$ cat src/rtl/bcd_time_counter.sv
`default_nettype none
// ============================================================================
// Module   : bcd_time_counter
// Purpose  : 1 Hz prescaler plus 24-hour hh:mm:ss BCD counter with manual
//            set, and a display copy that refreshes only at frame end.
// Revision : 1.0 - initial release
// ============================================================================
module bcd_time_counter #(
    parameter int TICK_DIV = 50000000
) (
    input  logic       clk,
    input  logic       reset,
    input  logic       run,
    input  logic       inc_hour,
    input  logic       inc_min,
    input  logic       clear_sec,
    input  logic       v_Disp,
    output logic [3:0] h1,
    output logic [3:0] h0,
    output logic [3:0] m1,
    output logic [3:0] m0,
    output logic [3:0] s1,
    output logic [3:0] s0,
    output logic       sec_tick
);

    localparam int              c_PW  = $clog2(TICK_DIV);
    localparam logic [c_PW-1:0] c_TOP = c_PW'(TICK_DIV - 1);

    logic [c_PW-1:0] r_pre;
    logic [3:0]      r_h1, r_h0, r_m1, r_m0, r_s1, r_s0;
    logic [3:0]      w_h1, w_h0, w_m1, w_m0, w_s1, w_s0;
    logic            r_v_q;
    logic            r_sec_tick;
    logic            w_tick;
    logic            w_frame_end;
    logic            w_min_carry;
    logic            w_hour_carry;

    // clear_sec outranks the tick, so a cleared tick cycle never advances time.
    assign w_tick      = run && (r_pre == c_TOP) && !clear_sec;
    assign w_frame_end = r_v_q && !v_Disp;

    always_comb begin
        w_h1         = r_h1;
        w_h0         = r_h0;
        w_m1         = r_m1;
        w_m0         = r_m0;
        w_s1         = r_s1;
        w_s0         = r_s0;
        w_min_carry  = 1'b0;
        w_hour_carry = 1'b0;

        if (clear_sec) begin
            w_s1 = 4'd0;
            w_s0 = 4'd0;
        end

        if (!run) begin
            w_min_carry  = inc_min;
            w_hour_carry = inc_hour;
        end else if (w_tick) begin
            if (r_s0 == 4'd9) begin
                w_s0 = 4'd0;
                if (r_s1 == 4'd5) begin
                    w_s1        = 4'd0;
                    w_min_carry = 1'b1;
                end else begin
                    w_s1 = r_s1 + 4'd1;
                end
            end else begin
                w_s0 = r_s0 + 4'd1;
            end
        end

        if (w_min_carry) begin
            if (r_m0 == 4'd9) begin
                w_m0 = 4'd0;
                if (r_m1 == 4'd5) begin
                    w_m1 = 4'd0;
                    // In set mode minutes wrap without touching hours.
                    if (run) w_hour_carry = 1'b1;
                end else begin
                    w_m1 = r_m1 + 4'd1;
                end
            end else begin
                w_m0 = r_m0 + 4'd1;
            end
        end

        if (w_hour_carry) begin
            if (r_h1 == 4'd2 && r_h0 == 4'd3) begin
                w_h1 = 4'd0;
                w_h0 = 4'd0;
            end else if (r_h0 == 4'd9) begin
                w_h0 = 4'd0;
                w_h1 = r_h1 + 4'd1;
            end else begin
                w_h0 = r_h0 + 4'd1;
            end
        end
    end

    always_ff @(posedge clk) begin
        if (reset) begin
            r_pre      <= '0;
            r_h1       <= 4'd0;
            r_h0       <= 4'd0;
            r_m1       <= 4'd0;
            r_m0       <= 4'd0;
            r_s1       <= 4'd0;
            r_s0       <= 4'd0;
            r_v_q      <= 1'b0;
            r_sec_tick <= 1'b0;
            h1         <= 4'd0;
            h0         <= 4'd0;
            m1         <= 4'd0;
            m0         <= 4'd0;
            s1         <= 4'd0;
            s0         <= 4'd0;
        end else begin
            if (clear_sec)
                r_pre <= '0;
            else if (run)
                r_pre <= (r_pre == c_TOP) ? '0 : r_pre + c_PW'(1);

            r_h1       <= w_h1;
            r_h0       <= w_h0;
            r_m1       <= w_m1;
            r_m0       <= w_m0;
            r_s1       <= w_s1;
            r_s0       <= w_s0;
            r_v_q      <= v_Disp;
            r_sec_tick <= w_tick;

            // Load the post-update time so a same-edge change is not lost.
            if (w_frame_end) begin
                h1 <= w_h1;
                h0 <= w_h0;
                m1 <= w_m1;
                m0 <= w_m0;
                s1 <= w_s1;
                s0 <= w_s0;
            end
        end
    end

    assign sec_tick = r_sec_tick;

endmodule
`default_nettype wire

$ cat config.mk
export PLATFORM = ihp-sg13g2
export DESIGN_NAME = bcd_time_counter
export DESIGN_NICKNAME = d
export VERILOG_FILES = /design/src/rtl/bcd_time_counter.sv
export SDC_FILE = /design/constraint.sdc
export NUM_CORES = 1
export LEC_CHECK = 0
export BUFFER_PORTS_ARGS = -buffer_cell sg13g2_buf_2
export CAP_MARGIN = 10
export CORE_UTILIZATION = 54
export CTS_CLUSTER_DIAMETER = 40
export CTS_CLUSTER_SIZE = 8
export DETAILED_ROUTE_END_ITERATION = 7
export GPL_TIMING_DRIVEN = 0
export PLACE_DENSITY_LB_ADDON = 0.15
export SYNTH_ARGS = -nofsm -noshare
export SYNTH_HDL_FRONTEND = slang
export SYNTH_SLANG_ARGS = --single-unit
$ cat constraint.sdc
create_clock -name clk -period 1.4 [get_ports clk]
set_input_delay 0.14 -clock clk [delete_from_list [all_inputs] [get_ports clk]]
set_output_delay 0.14 -clock clk [all_outputs]
set_load 0.03 [all_outputs]
* Word-level counts from Yosys, hierarchy flattened
Cells that the tools add are included.
** Cells by class
- Add/subtract/negate cells :: 7
- Equality and inequality tests :: 8
- Multiplexer cells :: 30
- Reduce and logical (&&, ||, !) cells :: 7
** Operator list (count)
- 2-to-1 mux 4 bit :: 20
- adder 26 x 1 -> 26 bit, second input constant :: 1
- equality test 26 bit, second input constant :: 1
- 2-to-1 mux 26 bit :: 1
- adder 4 x 1 -> 4 bit, second input constant :: 6
- equality test 4 bit, second input constant :: 3
- 2-to-1 mux 1 bit :: 9
- equality test 4 x 2 -> 1 bit, second input constant :: 2
- equality test 4 x 3 -> 1 bit, second input constant :: 2
- logical AND 1 bit :: 4
- logical NOT 1 bit :: 2
- OR reduction 2 bit :: 1
** Storage, ports and cells
- Register bits :: 76
- Input bits :: 7
- Output and inout port bits :: 25
- Word-level logic and storage cells :: 67

* Depth between registers and ports, before layout
Gate-level depths: netlist of the first run.
- Depth after elaboration :: 7
- Depth in mapped cells :: 10

* Worst setup path after synthesis of the first run
No wires, ideal clock.
- Kind :: flip-flop to flip-flop
- Start :: register r_pre[13]
- End :: register m0[1]
- Library setup time :: 0.124 ns
- Data arrival time :: 1.282 ns
- Required time :: 1.276 ns
- Path slack :: -0.007 ns
- Stages on the path, launching flop included :: 9
- Clock period less this slack :: 1.407 ns
- Path through :: dfrbpq_1 -> nand4_1 -> or4_1 -> nor3_2 -> buf_8 -> a21o_1 -> buf_2 -> mux2_1 -> a21oi_1
** Between the ends
- Cells in the longest elaborated chain, start to end :: 6
** RTL lines
- start, declared :: RTL line 30 : logic [c_PW-1:0] r_pre;
- start signal, assigned :: RTL line 125 : r_pre <= (r_pre == c_TOP) ? '0 : r_pre + c_PW'(1);
- equality test 26 bit :: RTL line 41 : assign w_tick = run && (r_pre == c_TOP) && !clear_sec;
- logical AND 1 bit (2 in a row) :: RTL line 41
- 2-to-1 mux 1 bit :: RTL line 62 : end else if (w_tick) begin
- 2-to-1 mux 1 bit :: RTL line 59 : if (!run) begin
- 2-to-1 mux 4 bit :: RTL line 76 : if (w_min_carry) begin
- end signal, assigned :: RTL line 141 : m0 <= w_m0;
- end, declared :: RTL line 21 : output logic [3:0] m0,
Every way passes these cells.
A chain may end at the register's enable or synchronous reset.

* Final worst setup path of the first run
- Start :: register r_m1[2]
- End :: register r_h1[2]
** Between the ends
- Cells in the longest elaborated chain, start to end :: 5
** RTL lines
- start, declared :: RTL line 31 : logic [3:0] r_h1, r_h0, r_m1, r_m0, r_s1, r_s0;
- start signal, assigned :: RTL line 129 : r_m1 <= w_m1;
- equality test 4 x 3 -> 1 bit :: RTL line 79 : if (r_m1 == 4'd5) begin
- 2-to-1 mux 1 bit :: RTL line 79
- 2-to-1 mux 1 bit :: RTL line 77 : if (r_m0 == 4'd9) begin
- 2-to-1 mux 1 bit :: RTL line 76
- 2-to-1 mux 4 bit :: RTL line 91 : if (w_hour_carry) begin
- end signal, assigned :: RTL line 127 : r_h1 <= w_h1;
- end, declared :: RTL line 31
Every way passes these cells.

==> out/metrics.yaml, run 1 <==
status: "finished with violations"
violations: "max-fanout violations, negative setup slack"
worst_pin_slew_ns: 0.452
fin_ws_ns: -0.131
dieHeight_um: 153
cp_cell_sequence: "buf_8 -> nor2b_2 -> nand3b_1 -> nor4_2 -> a21o_1 -> buf_8 -> buf_16 -> buf_16 -> nand3b_1 -> a21oi_1"
clk_latency_ns: 0.33
cts.sinks: 76
tritoncts: "done"
coreArea_mm2: 0.0133
portBuffers: 28
worstSetupPathType: "reg2reg"
crit_path_end_kind: "flip-flop"
drv_cap: 0
drive_above_1_share: 0.202
die_area_mm2: 0.0235
wl_per_cell_um: 22.4
areaGrowthSynthToFinish_pct: 27.3
yosysSeqAreaShare: 0.494
viasPerCell: 5.68
synth_top_area_share: 0.494
ant_nets: 0
pre_cts_slack_ns: -0.504
synth_commonest_cells: "dfrbpq_1 (76), nor2_1 (52), nand3_1 (31)"
yosysTopAreaCell: "dfrbpq_1"
ys_ff_latch: 76
vdd_drop_max_mv: 11.9
netlist_instances: 457
cpPeakStageDelay_ns: 0.20
fin_cells: 638
drv_slew: 0
fin_crit_sh: 1.09
rows: 30
period_minus_slack_ns: 1.53
cpLargestDelayFamily: "simple AND/OR/NAND/NOR gates"
clk_transition_reported_paths_ns: 0.04
max_freq_ghz: 0.653
drv_fanout: 1
power_leakage_uw: 0.295
start_kind: "flip-flop"
hold_viol_final: 0
finClkSkew_ns: 0.00513
initial_core_util: 0.565
h-tree-depth: 4
grt_pass1_wl_um: 22500
critical_path_peak_fanout: 8
antenna_cells: 0
cts_made_buffers: 17
synthFlopType: "dfrbpq_1"
setup_viol: 34
netlist-cell-type-count: 36
multi_input_area_mm2: 0.00352
grt_overflow: 0
cp.required_ns: 1.60
drt_pre_antenna_iters: 4
chipWidth_um: 153
antenna_found_initial: 0
place.gp.congestion: 0.493
nets: 643
regArea_mm2: 0.00374
synth.area.top_cells: "dfrbpq_1 (49%), nor2_1 (5.0%), nand3_1 (3.7%), xor2_1 (3.7%), a21oi_1 (3.5%)"
crit_buf_inv: 4
dr.first_iter.drc_count: 280
hold_class: "in2reg"
n_tap_cell: 0
rsz0062_at_grt: "true"
grt_max_degree: 17
finalSetupTns_ns: -1.60
track_usage: 0.0826
dp_cells: 579
cp_slowest_cell: "nor4_2"
drt_wl_total_um: 14300
cts_root_buffer: "buf_4"
ys_warn_count: 1
dp_hpwl_um: 10100
placed_area_mm2: 0.00847
clk_path_buf_depth: 2
arrival_ns: 1.73
fin_area_mm2: 0.00959
drt_drc_violations_left: 0
synth_area_per_cell_um2: 16.5
slew_headroom: 0.820
grt_pass1_vias: 3610
ios: 32
powerDensity_mw_per_mm2: 481
fillers: 608
syn_area_mm2: 0.00754
synth.most_common_cell: "dfrbpq_1"
num_vias: 3623
-- through the flow --
| step | hold slack (ns) | total power, uW | util |
|---|---|---|---|
| floorplan | 0.230 | 3120 | - |
| global placement | 0.281 | 3160 | 0.625 |
| detailed placement | 0.282 | 3170 | 0.635 |
| CTS | 0.0111 | 4630 | 0.699 |
| global route | 0.0238 | 4760 | 0.719 |
| finish | 0.0233 | 4620 | 0.719 |
-- path summary, 6_finish.rpt --
kind / slack, ns / from / cells past startpoint / endpoint
setup / recovery: -0.13 / r_m1[2]$_SDFF_PP0_ / 10 / r_h1[2]$_SDFF_PP0_
hold / removal: 0.02 / run / 3 / r_pre[0]$_SDFFE_PP0P_
setup reg to reg: -0.13 / r_m1[2]$_SDFF_PP0_ / 10 / r_h1[2]$_SDFF_PP0_
hold reg to reg: 0.29 / s0[2]$_SDFFE_PP0P_ / 2 / s0[2]$_SDFFE_PP0P_
-- repair_timing --
item,in CTS,in global routing
setup buffers,29,12
pin swaps,39,23
gates resized for setup,40,32
gates cloned,0,0
hold buffers,1,0
endpoints found under the setup margin,61,60
endpoints found under the hold margin,1,0
-- cells by family (layout without fill, tap and decap cells) --
kind of cell	count (synthesis)	after routing	synth area share
buf+inv	47	153	0.0602
flops	76	76	0.494
simple gates	227	227	0.281
mux	8	8	0.0193
other cells	1	76	0.000963
xor+xnor	28	28	0.0539
compound gates	70	70	0.0903
-- registers in the layout, indices dropped and copies added (netlist names) --
name	cells
r_m0	4
r_s1	4
m0	4
h1	4
r_h0	4
h0	4
r_v_q	1
s0	4
sec_tick	1
r_m1	4
m1	4
r_h1	4
r_s0	4
r_pre	26
s1	4
-- cell type report --
class / count / share of cell area
plain buffers: 30 / 0.0367
clock buffers: 17 / 0.0409
clock inverters: 4 / 0.00227
inverters: 13 / 0.00757
multi-input cells: 333 / 0.367
flip-flops and latches: 76 / 0.390
tie cells: 76 / 0.0575
repair buffers: 89 / 0.0978
-- layer usage --
metal | up-vias | track usage | wire length, um
Metal1 | 1911 | - | -
Metal2 | 1594 | 0.213 | 7750
Metal3 | 116 | 0.126 | 5890
Metal4 | 2 | 0.00273 | 633
Metal5 | - | 0 | 33
-- cells in the final DEF, fill, tap and decap left out, types with 2 or more instances in the layout --
master    netlist  layout
nor4_2          5       8
or2_2           1       2
nand2b_1       15      14
nor2b_1        17      16
a21o_1          4       3
a21o_2          1       2
mux2_1          8       7
buf_1          19      59
nor3_2          1       8
a22oi_1         5       5
buf_2           7      43
nor2b_2         2       3
or3_1           2       2
or4_1           4       4
a21oi_2         3      15
nand3_1        31      31
and3_1          4       4
nand2_1        27      26
dfrbpq_1       76      66
or2_1           4       3
buf_8           7      27
tiehi           1      76
nor3_1         20      13
inv_1          12      16
and2_1         12      12
o21ai_1        28      28
nand3b_1        5       5
buf_4           1       2
xor2_1         19      19
a21oi_1        29      17
and4_1          5       5
buf_16          0       4
nor2_1         52      51
nand4_1        16      16
dfrbpq_2        0      10
xnor2_1         9       9
-- worst min-delay path, cell delays in order --
cell and delay [ns]:
buf_8 0.06, xnor2_1 0.09, nor2_1 0.03
-- where the power goes --
group	switching, uW	total, uW	internal, uW
sequential	10.6	2980	2970
clock	569	1440	869
combinational	127	199	71.3
Note: power is estimated with default switching activity, not from simulation.
==> inputs of run 2 (changes only) <==
- ABC_CLOCK_PERIOD_IN_PS: unset -> 1400
- GPL_ROUTABILITY_DRIVEN: unset -> 1
- RECOVER_POWER: unset -> 25
==> run 2 against run 1 <==
  * The run still ends with max-fanout violations, negative setup slack unresolved
  * Highest routed layer unchanged
  * Setup slack got worse by 0.00073 ns
  * Clock power is essentially flat
  * Count of clock-buffer cells in the layout did not move
  * Register-to-register slack barely moved
  * Clock skew about the same
  * Non-clock buffer count is the same
  * Largest cell class unchanged
  * First-iteration DRC count shrank 2.1%
  * Critical path depth unchanged
  * Sequential cell count unchanged
  * Maximum frequency about the same
  * Via count hardly changed
==> out/metrics.yaml, run 2 (synthesis results as in run 1) <==
finClkSkew_ns: 0.00519
ff2ff_setup_slack_ns: -0.13
critical_path_peak_fanout: 8
track_usage: 0.0826
hold_class: "in2reg"
vdd_drop_max_mv: 11.9
initial_core_util: 0.565
cp_cell_sequence: "buf_8 -> nor2b_2 -> nand3b_1 -> nor4_2 -> a21o_1 -> buf_8 -> buf_16 -> buf_16 -> nand3b_1 -> a21oi_1"
largest_reg_flops: 26
fin_crit_sh: 1.09
place.gp.congestion: 0.493
fin_ws_ns: -0.132
dp_hpwl_um: 10100
rsz0062_at_grt: "true"
final_common_cell: "tiehi"
r2r_end: "r_h1[2]$_SDFF_PP0_"
clk_path_buf_depth: 2
crit_path_end_kind: "flip-flop"
areaGrowthSynthToFinish_pct: 27.1
worstSetupPathType: "reg2reg"
cp.required_ns: 1.60
nets: 643
placed_area_mm2: 0.00847
ff2ff_path_depth: 10
rows: 30
cts.sinks: 76
n_tap_cell: 0
chipWidth_um: 153
cts_made_buffers: 17
period_minus_slack_ns: 1.53
final_cell_mix: "tiehi (76), dfrbpq_1 (66), buf_1 (65)"
num_vias: 3626
cts_root_buffer: "buf_4"
arrival_ns: 1.73
hold_viol_final: 0
dr.first_iter.drc_count: 274
power_leakage_uw: 0.294
crit_end: "r_h1[2]$_SDFF_PP0_"
drv_fanout: 1
drt_drc_violations_left: 0
portBuffers: 28
viasPerCell: 5.68
fillers: 612
antenna_cells: 0
fin_area_mm2: 0.00958
tritoncts: "done"
multi_input_area_mm2: 0.00352
worst_pin_slew_ns: 0.451
clk_latency_ns: 0.33
grt_overflow: 0
rr_startpoint: "r_m1[2]$_SDFF_PP0_"
powerDensity_mw_per_mm2: 482
antenna_found_initial: 0
drt_wl_total_um: 14300
coreArea_mm2: 0.0133
grt_pass1_wl_um: 22500
cp_slowest_cell: "nor4_2"
grt_max_degree: 17
top_register: "r_pre"
startpoint: "r_m1[2]$_SDFF_PP0_"
setup_viol: 34
grt_pass1_vias: 3610
violations: "max-fanout violations, negative setup slack"
die_area_mm2: 0.0235
status: "finished with violations"
drive_above_1_share: 0.193
drt_pre_antenna_iters: 4
ios: 32
ant_nets: 0
wl_metal3_um: 5890
dieHeight_um: 153
slew_headroom: 0.820
clk_transition_reported_paths_ns: 0.04
wl_per_cell_um: 22.4
start_kind: "flip-flop"
dr_wl_metal4_um: 694
drv_cap: 0
regArea_mm2: 0.00374
drv_slew: 0
min_path_cells: 3
max_freq_ghz: 0.653
cpPeakStageDelay_ns: 0.20
hold_slack_ns: 0.0231
h-tree-depth: 4
wirelength_metal2_um: 7670
## run 2: worst min path at each step
| stage | startpoint | endpoint | slack (ns) |
|---|---|---|---|
| final | run | r_pre[0]$_SDFFE_PP0P_ | 0.02 |
| after global routing | run | r_pre[0]$_SDFFE_PP0P_ | 0.02 |
| after CTS | run | r_pre[0]$_SDFFE_PP0P_ | 0.01 |
| after detailed placement | s0[2]$_SDFFE_PP0P_ | s0[2]$_SDFFE_PP0P_ | 0.28 |
| after global placement | s0[2]$_SDFFE_PP0P_ | s0[2]$_SDFFE_PP0P_ | 0.28 |
| after floorplan | v_Disp | r_v_q$_SDFF_PP0_ | 0.23 |
## run 2: cell type report
type | count | share of cell area
tie cells | 76 | 0.0576
repair buffers | 89 | 0.0968
flip-flops and latches | 76 | 0.390
clock inverters | 4 | 0.00227
plain buffers | 30 | 0.0367
inverters | 13 | 0.00757
clock buffers | 17 | 0.0409
multi-input cells | 333 | 0.368
## run 2: worst max-delay path: cells and delay by family, from the launching register on
family          cells  cell delay (ns)
compound gates      2             0.29
simple gates        4             0.59
flops               1             0.19
buf+inv             4             0.32
## run 2: where the power goes
part / internal, uW / switching [uW] / total (uW)
clock: 869 / 567 / 1440
combinational: 71.1 / 127 / 198
sequential: 2970 / 10.6 / 2980
## run 2: stage by stage
step	utilization	instances	total power (uW)	TNS, ns	setup slack [ns]
floorplan	-	532	3120	0	0.00780
global placement	0.625	560	3160	-4.62	-0.215
detailed placement	0.635	579	3170	-17.34	-0.504
CTS	0.699	626	4630	-1.28	-0.0647
global route	0.719	638	4760	-7.53	-0.227
finish	0.719	638	4610	-1.58	-0.132
## run 2: metal layers
| layer | vias to the layer above | global-route usage | part of all wire |
|---|---|---|---|
| Metal5 | - | 0 | 0.0023 |
| Metal4 | 2 | 0.00273 | 0.049 |
| Metal3 | 124 | 0.126 | 0.41 |
| Metal2 | 1589 | 0.213 | 0.54 |
| Metal1 | 1911 | - | - |
## run 2: what timing repair did
item | CTS | global route
resized for setup | 40 | 32
hold buffers | 1 | 0
setup endpoints to repair | 61 | 60
gates cloned | 0 | 0
pin swaps | 39 | 23
setup buffers | 29 | 12
endpoints found under the hold margin | 1 | 0
